**src/rtl/lsu_mc_if.sv**
```systemverilog
// Interfaces for the load/store unit: core request/response channel and
// data-memory valid/ready channel.
interface lsu_mc_if #(
    parameter int XLEN   = 32,
    parameter int ADDR_W = 32
);
    logic              req_valid;
    logic              req_ready;
    logic              req_store;
    logic [2:0]        req_funct3;
    logic [ADDR_W-1:0] req_addr;
    logic [XLEN-1:0]   req_wdata;
    logic              resp_valid;
    logic              resp_ready;
    logic [XLEN-1:0]   resp_data;
    logic              resp_misalign;
    logic              resp_illegal;

    // Core side drives requests and accepts responses.
    modport master (
        output req_valid, req_store, req_funct3, req_addr, req_wdata, resp_ready,
        input  req_ready, resp_valid, resp_data, resp_misalign, resp_illegal
    );

    // LSU side.
    modport slave (
        input  req_valid, req_store, req_funct3, req_addr, req_wdata, resp_ready,
        output req_ready, resp_valid, resp_data, resp_misalign, resp_illegal
    );
endinterface

interface lsu_mem_if #(
    parameter int XLEN   = 32,
    parameter int ADDR_W = 32
);
    logic [ADDR_W-1:0] Address;
    logic              MemWrite;
    logic              MemRead;
    logic [XLEN-1:0]   Write_data;
    logic [XLEN/8-1:0] Write_strb;
    logic              Mem_Req_Ready;
    logic [XLEN-1:0]   Read_data;
    logic              Read_data_Valid;
    logic              Read_data_Ready;

    // LSU side issues memory requests.
    modport master (
        output Address, MemWrite, MemRead, Write_data, Write_strb, Read_data_Ready,
        input  Mem_Req_Ready, Read_data, Read_data_Valid
    );

    // Memory side.
    modport slave (
        input  Address, MemWrite, MemRead, Write_data, Write_strb, Read_data_Ready,
        output Mem_Req_Ready, Read_data, Read_data_Valid
    );
endinterface

```
**src/rtl/lsu_mc.sv**
```systemverilog
// Multicycle load/store unit: one request per transaction, lane extraction,
// sign/zero extension, fault detection and performance counters.
module lsu_mc #(
    parameter int XLEN   = 32,
    parameter int ADDR_W = 32
) (
    input  logic        clk,
    input  logic        rst,
    lsu_mc_if.slave     core,
    lsu_mem_if.master   mem,
    output logic [31:0] load_cnt,
    output logic [31:0] store_cnt,
    output logic [31:0] stall_cnt
);
    localparam int STRB_W = XLEN / 8;
    localparam int OFF_W  = $clog2(STRB_W);

    localparam logic [2:0] S_IDLE    = 3'd0;
    localparam logic [2:0] S_LD_REQ  = 3'd1;
    localparam logic [2:0] S_LD_WAIT = 3'd2;
    localparam logic [2:0] S_ST_REQ  = 3'd3;
    localparam logic [2:0] S_RESP    = 3'd4;

    logic [2:0]        state_q, state_d;
    logic              store_q;
    logic [2:0]        funct3_q;
    logic [ADDR_W-1:0] addr_q;
    logic [XLEN-1:0]   wdata_q;
    logic [XLEN-1:0]   resp_data_q;
    logic              misalign_q;
    logic              illegal_q;
    logic [31:0]       load_cnt_q, store_cnt_q, stall_cnt_q;

    logic [OFF_W-1:0]  off;
    logic [XLEN-1:0]   rd_shift;
    logic              req_ill, req_mis, accept, stall;

    // Unsupported encodings; doubles only exist on RV64.
    function automatic logic is_illegal(input logic st, input logic [2:0] f3);
        logic ill;
        ill = (f3 == 3'b111) || (st && f3[2]);
        if (XLEN == 32 && (f3 == 3'b011 || f3 == 3'b110))
            ill = 1'b1;
        return ill;
    endfunction

    function automatic logic is_misaligned(input logic [1:0] sz, input logic [2:0] a);
        logic m;
        case (sz)
            2'b00:   m = 1'b0;
            2'b01:   m = a[0];
            2'b10:   m = |a[1:0];
            default: m = |a[2:0];
        endcase
        return m;
    endfunction

    function automatic logic [7:0] size_mask(input logic [1:0] sz);
        logic [7:0] m;
        case (sz)
            2'b00:   m = 8'h01;
            2'b01:   m = 8'h03;
            2'b10:   m = 8'h0F;
            default: m = 8'hFF;
        endcase
        return m;
    endfunction

    // Extends the already right-aligned lane according to size and funct3[2].
    function automatic logic [XLEN-1:0] extend_load(input logic [XLEN-1:0] w, input logic [2:0] f3);
        logic signed [7:0]  b;
        logic signed [15:0] h;
        logic signed [31:0] wd;
        logic [XLEN-1:0]    r;
        b  = w[7:0];
        h  = w[15:0];
        wd = w[31:0];
        case (f3)
            3'b000:  r = XLEN'(b);
            3'b001:  r = XLEN'(h);
            3'b010:  r = XLEN'(wd);
            3'b100:  r = XLEN'(w[7:0]);
            3'b101:  r = XLEN'(w[15:0]);
            3'b110:  r = XLEN'(w[31:0]);
            default: r = w;
        endcase
        return r;
    endfunction

    assign off      = addr_q[OFF_W-1:0];
    assign rd_shift = mem.Read_data >> {off, 3'b000};
    assign req_ill  = is_illegal(core.req_store, core.req_funct3);
    assign req_mis  = !req_ill && is_misaligned(core.req_funct3[1:0], core.req_addr[2:0]);
    assign accept   = (state_q == S_IDLE) && core.req_valid;
    assign stall    = ((state_q == S_LD_REQ || state_q == S_ST_REQ) && !mem.Mem_Req_Ready) ||
                      ((state_q == S_LD_WAIT) && !mem.Read_data_Valid);

    assign core.req_ready     = (state_q == S_IDLE);
    assign core.resp_valid    = (state_q == S_RESP);
    assign core.resp_data     = resp_data_q;
    assign core.resp_misalign = misalign_q;
    assign core.resp_illegal  = illegal_q;

    assign mem.MemRead         = (state_q == S_LD_REQ);
    assign mem.MemWrite        = (state_q == S_ST_REQ);
    assign mem.Read_data_Ready = (state_q == S_LD_WAIT);
    assign mem.Address         = {addr_q[ADDR_W-1:OFF_W], {OFF_W{1'b0}}};
    assign mem.Write_data      = wdata_q << {off, 3'b000};
    assign mem.Write_strb      = STRB_W'(size_mask(funct3_q[1:0])) << off;

    assign load_cnt  = load_cnt_q;
    assign store_cnt = store_cnt_q;
    assign stall_cnt = stall_cnt_q;

    // Next-state decode of the transaction FSM.
    always_comb begin
        state_d = state_q;
        case (state_q)
            S_IDLE: begin
                if (core.req_valid) begin
                    if (req_ill || req_mis) state_d = S_RESP;
                    else if (core.req_store) state_d = S_ST_REQ;
                    else                     state_d = S_LD_REQ;
                end
            end
            S_LD_REQ:  if (mem.Mem_Req_Ready)   state_d = S_LD_WAIT;
            S_LD_WAIT: if (mem.Read_data_Valid) state_d = S_RESP;
            S_ST_REQ:  if (mem.Mem_Req_Ready)   state_d = S_RESP;
            S_RESP:    if (core.resp_ready)     state_d = S_IDLE;
            default:   state_d = S_IDLE;
        endcase
    end

    // State, latched request, response registers and counters.
    always_ff @(posedge clk) begin
        if (!rst) begin
            state_q     <= S_IDLE;
            store_q     <= 1'b0;
            funct3_q    <= 3'b000;
            addr_q      <= '0;
            wdata_q     <= '0;
            resp_data_q <= '0;
            misalign_q  <= 1'b0;
            illegal_q   <= 1'b0;
            load_cnt_q  <= 32'd0;
            store_cnt_q <= 32'd0;
            stall_cnt_q <= 32'd0;
        end else begin
            state_q <= state_d;
            if (accept) begin
                store_q     <= core.req_store;
                funct3_q    <= core.req_funct3;
                addr_q      <= core.req_addr;
                wdata_q     <= core.req_wdata;
                resp_data_q <= '0;
                misalign_q  <= req_mis;
                illegal_q   <= req_ill;
            end
            if (state_q == S_LD_WAIT && mem.Read_data_Valid)
                resp_data_q <= extend_load(rd_shift, funct3_q);
            if (state_q == S_RESP && core.resp_ready && !misalign_q && !illegal_q) begin
                if (store_q) store_cnt_q <= store_cnt_q + 32'd1;
                else         load_cnt_q  <= load_cnt_q + 32'd1;
            end
            if (stall)
                stall_cnt_q <= stall_cnt_q + 32'd1;
        end
    end
endmodule

```
**src/flat_wrapper.sv**
```systemverilog
// flat-port wrapper written by rule: the top's interface ports become plain ports
module lsu_mc_flat 
#(
    parameter int XLEN   = 32,
    parameter int ADDR_W = 32
)
  (clk, rst, load_cnt, store_cnt, stall_cnt, core_req_valid, core_req_store, core_req_funct3, core_req_addr, core_req_wdata, core_resp_ready, core_req_ready, core_resp_valid, core_resp_data, core_resp_misalign, core_resp_illegal, mem_Address, mem_MemWrite, mem_MemRead, mem_Write_data, mem_Write_strb, mem_Read_data_Ready, mem_Mem_Req_Ready, mem_Read_data, mem_Read_data_Valid);
  lsu_mc_if #(.XLEN(XLEN), .ADDR_W(ADDR_W)) core_i ();
  lsu_mem_if #(.XLEN(XLEN), .ADDR_W(ADDR_W)) mem_i ();
  input  logic clk;
  input  logic rst;
  output logic [31:0] load_cnt;
  output logic [31:0] store_cnt;
  output logic [31:0] stall_cnt;
  input wire logic [$bits(core_i.req_valid)-1:0] core_req_valid;
  input wire logic [$bits(core_i.req_store)-1:0] core_req_store;
  input wire logic [$bits(core_i.req_funct3)-1:0] core_req_funct3;
  input wire logic [$bits(core_i.req_addr)-1:0] core_req_addr;
  input wire logic [$bits(core_i.req_wdata)-1:0] core_req_wdata;
  input wire logic [$bits(core_i.resp_ready)-1:0] core_resp_ready;
  output wire logic [$bits(core_i.req_ready)-1:0] core_req_ready;
  output wire logic [$bits(core_i.resp_valid)-1:0] core_resp_valid;
  output wire logic [$bits(core_i.resp_data)-1:0] core_resp_data;
  output wire logic [$bits(core_i.resp_misalign)-1:0] core_resp_misalign;
  output wire logic [$bits(core_i.resp_illegal)-1:0] core_resp_illegal;
  output wire logic [$bits(mem_i.Address)-1:0] mem_Address;
  output wire logic [$bits(mem_i.MemWrite)-1:0] mem_MemWrite;
  output wire logic [$bits(mem_i.MemRead)-1:0] mem_MemRead;
  output wire logic [$bits(mem_i.Write_data)-1:0] mem_Write_data;
  output wire logic [$bits(mem_i.Write_strb)-1:0] mem_Write_strb;
  output wire logic [$bits(mem_i.Read_data_Ready)-1:0] mem_Read_data_Ready;
  input wire logic [$bits(mem_i.Mem_Req_Ready)-1:0] mem_Mem_Req_Ready;
  input wire logic [$bits(mem_i.Read_data)-1:0] mem_Read_data;
  input wire logic [$bits(mem_i.Read_data_Valid)-1:0] mem_Read_data_Valid;
  assign core_i.req_valid = core_req_valid;
  assign core_i.req_store = core_req_store;
  assign core_i.req_funct3 = core_req_funct3;
  assign core_i.req_addr = core_req_addr;
  assign core_i.req_wdata = core_req_wdata;
  assign core_i.resp_ready = core_resp_ready;
  assign core_req_ready = core_i.req_ready;
  assign core_resp_valid = core_i.resp_valid;
  assign core_resp_data = core_i.resp_data;
  assign core_resp_misalign = core_i.resp_misalign;
  assign core_resp_illegal = core_i.resp_illegal;
  assign mem_Address = mem_i.Address;
  assign mem_MemWrite = mem_i.MemWrite;
  assign mem_MemRead = mem_i.MemRead;
  assign mem_Write_data = mem_i.Write_data;
  assign mem_Write_strb = mem_i.Write_strb;
  assign mem_Read_data_Ready = mem_i.Read_data_Ready;
  assign mem_i.Mem_Req_Ready = mem_Mem_Req_Ready;
  assign mem_i.Read_data = mem_Read_data;
  assign mem_i.Read_data_Valid = mem_Read_data_Valid;
  lsu_mc #(.XLEN(XLEN), .ADDR_W(ADDR_W)) u_core (.clk(clk), .rst(rst), .core(core_i), .mem(mem_i), .load_cnt(load_cnt), .store_cnt(store_cnt), .stall_cnt(stall_cnt));
endmodule
```
**config.mk**
```make
export PLATFORM = ihp-sg13g2
export DESIGN_NAME = lsu_mc_flat
export DESIGN_NICKNAME = d
export VERILOG_FILES = /design/src/rtl/lsu_mc_if.sv /design/src/rtl/lsu_mc.sv /design/src/flat_wrapper.sv
export SDC_FILE = /design/constraint.sdc
export NUM_CORES = 1
export LEC_CHECK = 0
export BUFFER_PORTS_ARGS = -buffer_cell sg13g2_buf_1
export CORE_MARGIN = 25
export CORE_UTILIZATION = 42
export DETAILED_ROUTE_END_ITERATION = 6
export GPL_TIMING_DRIVEN = 1
export PLACE_DENSITY = 0.74
export SLEW_MARGIN = 20
export SYNTH_ARGS = -nofsm -noshare
export SYNTH_HDL_FRONTEND = slang
export SYNTH_SLANG_ARGS = --single-unit
```
**constraint.sdc**
```tcl
create_clock -name clk -period 2.8 [get_ports clk]
set_input_delay 0.14 -clock clk [delete_from_list [all_inputs] [get_ports clk]]
set_output_delay 0.14 -clock clk [all_outputs]
set_load 0.01 [all_outputs]
```
==> results of run 1 <==
-- logic make-up after synthesis --
| kind of cell | count (synthesis) | synth area share [%] |
|---|---|---|
| other cells | 2 | 0.0728 |
| compound gates | 263 | 12.4 |
| flops | 201 | 49.4 |
| simple gates | 555 | 24.7 |
| buf+inv | 165 | 6.50 |
| mux | 30 | 2.83 |
| xor+xnor | 57 | 4.15 |
-- cell usage after synthesis (all sizes together) (12+ instances only) --
cell type	number
a21oi	163
a22oi	20
and2	29
and3	12
and4	12
buf	144
dfrbpq	201
inv	21
mux2	29
nand2	221
nand2b	23
nand3	26
nand4	39
nor2	89
nor2b	22
nor4	22
o21ai	71
or3	29
xnor2	33
xor2	24
-- sequential cells by signal (all words and copies together) (netlist names) --
signal / cells
u_core.load_cnt: 32
u_core.stall_cnt: 32
u_core.funct3_q: 3
u_core.wdata_q: 32
u_core.core.resp_illegal: 1
u_core.core.resp_data: 32
u_core.addr_q: 32
u_core.store_q: 1
u_core.state_q: 3
u_core.store_cnt: 32
u_core.core.resp_misalign: 1
-- worst paths after layout --
kind	start	endpoint
setup / recovery	u_core.addr_q[1]	mem_Write_data[27]
hold / removal	core_req_wdata[15]	u_core.wdata_q[15]
setup reg to reg	u_core.state_q[1]	u_core.addr_q[9]
hold reg to reg	u_core.addr_q[19]	u_core.addr_q[19]
-- routing by layer --
layer / GRT usage (%) / up-vias / part of all wire (%)
Metal2: 24.5 / 4774 / 57
Metal1: - / 5325 / -
Metal3: 12.6 / 272 / 39
Metal5: 0 / - / 0
Metal4: 0.340 / 0 / 3.9
-- area by class of cell --
| cell class | count | area [um2] |
|---|---|---|
| Tie cell | 203 | 1470 |
| Sequential cell | 201 | 9850 |
| Fill cell | 2620 | 21600 |
| Inverter | 21 | 116 |
| Multi-Input combinational cell | 905 | 8790 |
| Timing Repair Buffer | 446 | 3570 |
| Clock inverter | 1 | 5.44 |
| Clock buffer | 34 | 1430 |
-- worst max-delay path: stages (launching register included) --
cell	delay [ns]
dfrbpq_1	0.27
buf_1	0.22
buf_1	0.20
buf_1	0.21
buf_1	0.19
a21oi_1	0.13
o21ai_1	0.12
buf_1	0.12
-- power groups by stage --
stage               Clock (mW)  Combinational, mW  Sequential, mW
floorplan                    0              0.346            4.06
global placement             0              0.522            4.07
detailed placement           0              0.530            4.08
CTS                       2.53              0.564            4.04
global route              2.64              0.635            4.05
finish                    2.49              0.573            4.04
-- what timing repair did --
| action | 4_1_cts | 5_1_grt |
|---|---|---|
| setup buffers | 0 | 0 |
| hold buffers | 36 | 1 |
| endpoints found under the hold margin | 36 | 1 |
==> results.yml, run 1 <==
outcome:
  outcome: "finished clean"
grt:
  antenna_found_initial: 0
  grt_max_degree: 9
  first_global_vias: 10260
  grt_pass1_wl_um: 76100
  grt-ovfl-total: 0
  grt.total_usage_pct: 9.03
floorplan:
  initial_core_util_pct: 42.6
  die_h_um: 268
  fp.dieW_um: 268
  io_pins: 309
  die-area_um2: 71800
  taps: 0
  core_um2: 46800
  row_count: 57
power:
  internal-power_mw: 5.84
  vdd.ir_drop.worst_uv: 4310
  clkPwrFrac_pct: 35.1
  pwr-share-comb_pct: 8.1
  total_power_mw: 7.11
  p_leak_nw: 1480
  powerDensity_nw_per_um2: 282
  swShare_pct: 17.8
  power.switching_mw: 1.27
  seqPwrFrac_pct: 56.9
sta:
  period_needed_ns: 1.89
  clock_skew_ns: 0.00912
  setup_viol: 0
  whs_ns: 0.0175
  slew_headroom_pct: 81.7
  rsz0062_at_grt: "false"
  fin_setup_tns_ns: 0
  worst_pin_slew_ns: 0.458
  drv_fanout: 0
  slew_viol_final: 0
  fmax_mhz: 528
  hold_viol: 0
  finalCritPeriodShare_pct: 67.7
  setup_ws_ns: 0.905
finish:
  final_cell_mix: "buf_1 (408), nand2_1 (221), dfrbpq_1 (201), tiehi (201), a21oi_1 (159)"
  area_delta_synth_final_pct: 26.5
  stdcell_count: 1811
  final_common_cell: "buf_1"
  final_cell_area_um2: 25200
  finish.utilization_pct: 53.9
  final_nets: 1915
  n_antenna_cell: 0
  drive_above_1_share_pct: 2.71
route:
  metal3_length_um: 20000
  vias: 10371
  via_per_inst: 5.73
  dr_wl_metal4_um: 1990
  ant_nets: 0
  wl_per_cell_um: 28.2
  post-route-drc-count: 0
  wl_metal2_um: 29000
  routed_wl_um: 51000
  first_pass_iters: 4
  dr.first_iter.drc_count: 821
synthesis:
  synth_cells: 1273
  yosys-top-cells-area: "dfrbpq_1 (49%), nand2_1 (8.0%), a21oi_1 (7.2%)"
  ys_seq_area_share_pct: 49.4
  syn_area_per_cell_um2: 15.7
  synth_ff_type: "dfrbpq_1"
  synthDistinctLibCells: 41
  ys_warn_count: 1
  synth_top_area_cell: "dfrbpq_1"
  synth_seq_cells: 201
  synth_top_area_share_pct: 49.4
  syn-cell-area_um2: 19900
clocking:
  cts.path.max_buffers: 3
  cts_buffers: 31
  cts-resized-gates: 0
  htreeDepth: 2
  clockRootBuffer: "buf_8"
  clock_latency_ns: 0.30
  clk_pin_slew_worst_paths_ns: 0.03
  tritoncts: "built"
  clock_sinks: 201
place:
  gp_congestion: 0.587
  post-place-ws_ns: 1.01
  hpwlAfterDp_um: 40900
  port_buffers: 306
  placed_area_um2: 23200
  dp.cells: 1739
setup_path:
  start_kind: "register"
  worstPathRequired_ns: 2.66
  cp_max_fo: 8
  end_kind: "output port"
  r2r_slack_ns: 0.96
  cp_data_arrival_time_ns: 1.75
  crit_type: "reg2out"
  rr_worst_depth: 9
run:
  maxCapViolations: 0
min_path:
  hold_depth: 3
  hp-class: "in2reg"
Note: power is estimated with default switching activity, not from simulation.
==> run 2, diff against run 1 <==
--- a/config.mk
+++ b/config.mk
@@ -10,7 +10,7 @@
 export CORE_UTILIZATION = 42
 export DETAILED_ROUTE_END_ITERATION = 6
 export GPL_TIMING_DRIVEN = 1
-export PLACE_DENSITY = 0.74
+export PLACE_DENSITY = 0.77
 export SLEW_MARGIN = 20
 export SYNTH_ARGS = -nofsm -noshare
 export SYNTH_HDL_FRONTEND = slang
==> constraint.sdc (replaced) <==
create_clock -name clk -period 1.7 [get_ports clk]
set_input_delay 0.085 -clock clk [delete_from_list [all_inputs] [get_ports clk]]
set_output_delay 0.085 -clock clk [all_outputs]
set_load 0.01 [all_outputs]
==> run 2 against run 1 <==
Effect of this change: wire length up 0.80%; global-route usage increased by 0.098 points; cell area grew 3.4%; first-iteration DRC count fell by 0.73%; register-to-register slack lost 0.79 ns; non-clock buffer count up 61; hold slack better by 0.0075 ns; flip-flop and latch count unchanged; power grew 65%; critical path depth rose by 1; sequential power is 65% higher.
==> results.yml, run 2 (synthesis gave the netlist of run 1 again) <==
outcome:
  outcome: "finished clean"
setup_path:
  r2r_slack_ns: 0.17
  cp_max_fo: 8
  start_kind: "register"
  worstPathRequired_ns: 1.62
  r2r_end: "u_core.store_cnt[12]"
  rr_worst_depth: 7
  end_kind: "output port"
  crit_type: "reg2out"
  rr_startpoint: "u_core.state_q[2]"
  cp_data_arrival_time_ns: 1.47
finish:
  area_delta_synth_final_pct: 30.8
  n_antenna_cell: 0
  regArea_um2: 9850
  final_cell_mix: "buf_1 (416), nand2_1 (221), tiehi (201), dfrbpq_1 (200), a21oi_1 (159)"
  nFillCells: 2549
  final_common_cell: "buf_1"
  drive_above_1_share_pct: 3.58
  final_nets: 1976
  multi_input_area_um2: 8790
clocking:
  clk_pin_slew_worst_paths_ns: 0.03
  cts_buffers: 31
  cts.path.max_buffers: 3
  clock_latency_ns: 0.30
  tritoncts: "built"
  clock_sinks: 201
  htreeDepth: 2
  clockRootBuffer: "buf_8"
  cts_setup_buffers: 0
place:
  port_buffers: 306
  gp_congestion: 0.584
  hpwlAfterDp_um: 40800
route:
  post-route-drc-count: 0
  wl_per_cell_um: 27.5
  via_per_inst: 5.76
  routed_wl_um: 51400
  dr.first_iter.drc_count: 815
  ant_nets: 0
  wl_metal2_um: 28600
  first_pass_iters: 5
  metal3_length_um: 20000
  dr_wl_metal4_um: 2820
  vias: 10779
sta:
  worst_pin_slew_ns: 0.375
  drv_fanout: 0
  slew_headroom_pct: 85.1
  period_needed_ns: 1.56
  rsz0062_at_grt: "false"
  fin_setup_tns_ns: 0
  fmax_mhz: 642
  whs_ns: 0.0250
  setup_viol: 0
  slew_viol_final: 0
  finalCritPeriodShare_pct: 91.7
  clock_skew_ns: 0.00807
  hold_viol: 0
run:
  maxCapViolations: 0
grt:
  grt_pass1_wl_um: 77200
  grt_max_degree: 9
  antenna_found_initial: 0
  first_global_vias: 10583
  grt.total_usage_pct: 9.13
  grt-ovfl-total: 0
floorplan:
  fp.dieW_um: 268
  row_count: 57
  core_um2: 46800
  taps: 0
  io_pins: 309
  die_h_um: 268
  die-area_um2: 71800
  initial_core_util_pct: 42.6
power:
  total_power_mw: 11.8
  powerDensity_nw_per_um2: 451
  p_leak_nw: 1440
  vdd.ir_drop.worst_uv: 5070
min_path:
  min_to: "u_core.core.resp_data[30]"
  hold_depth: 3
  hp-class: "in2reg"
  worstHoldStart: "mem_Read_data[30]"
[run 2: changes by cell type in the layout (fill, tap and decap cells not counted), sizes merged]
| cell | delta |
|---|---|
| buf | +24 |
| dlygate4sd3 | +37 |
[run 2: worst max-delay path by stage]
| stage | startpoint | endpoint | slack (ns) | depth (start not counted) |
|---|---|---|---|---|
| after floorplan | u_core.load_cnt[1] | u_core.load_cnt[30] | 0.33 | 8 |
| after global routing | u_core.addr_q[1] | mem_Write_data[16] | 0.01 | 8 |
| after detailed placement | u_core.state_q[2] | u_core.store_cnt[12] | 0.19 | 7 |
| after CTS | u_core.addr_q[1] | mem_Write_data[17] | 0.03 | 8 |
| final | u_core.addr_q[1] | mem_Write_data[24] | 0.14 | 8 |
| after global placement | u_core.state_q[0] | u_core.stall_cnt[31] | 0.24 | 6 |
[run 2: cell type report]
class                      count  share of cell area [%]
sequential                   201                    37.8
multi-input combinational    905                    33.7
tie                          203                    5.65
inverter                      21                   0.445
clock inverter                 1                  0.0209
clock buffer                  34                    5.49
timing repair buffer         507                    16.9
[run 2: through the flow]
stage               cell area [um2]  cells  utilization (%)  setup slack (ns)
finish                        26100   1872             55.7             0.141
floorplan                     21400   1474                -             0.334
detailed placement            23400   1763             50.0             0.191
global route                  26100   1872             55.7            0.0103
global placement              23400   1763             50.0             0.236
CTS                           26100   1872             55.6            0.0261
[run 2: report_power, final]
| part | switching, mW | internal, mW |
|---|---|---|
| sequential | 0.0723 | 6.59 |
| combinational | 0.602 | 0.418 |
| clock | 1.39 | 2.68 |
| total | 2.06 | 9.69 |
[run 2: repair_timing]
action	4_1_cts	5_1_grt
hold buffers	74	0
endpoints found under the setup margin	0	14
gates resized for setup	0	6
hold endpoints to repair	74	0
[run 2: metal layers]
layer   track usage [%]  share of wire [%]  up-vias
Metal1                -                  -     5457
Metal2             24.5                 56     4963
Metal3             12.5                 39      359
Metal4            0.805                5.5        0
Metal5                0                  0        -
[run 2: worst max-delay path, stage by stage, from the launching register on]
cell and delay, ns:
dfrbpq_2 0.26, buf_4 0.16, buf_2 0.12, buf_1 0.13
buf_1 0.15, nor2b_1 0.05, a21oi_1 0.13, o21ai_1 0.09
buf_1 0.10
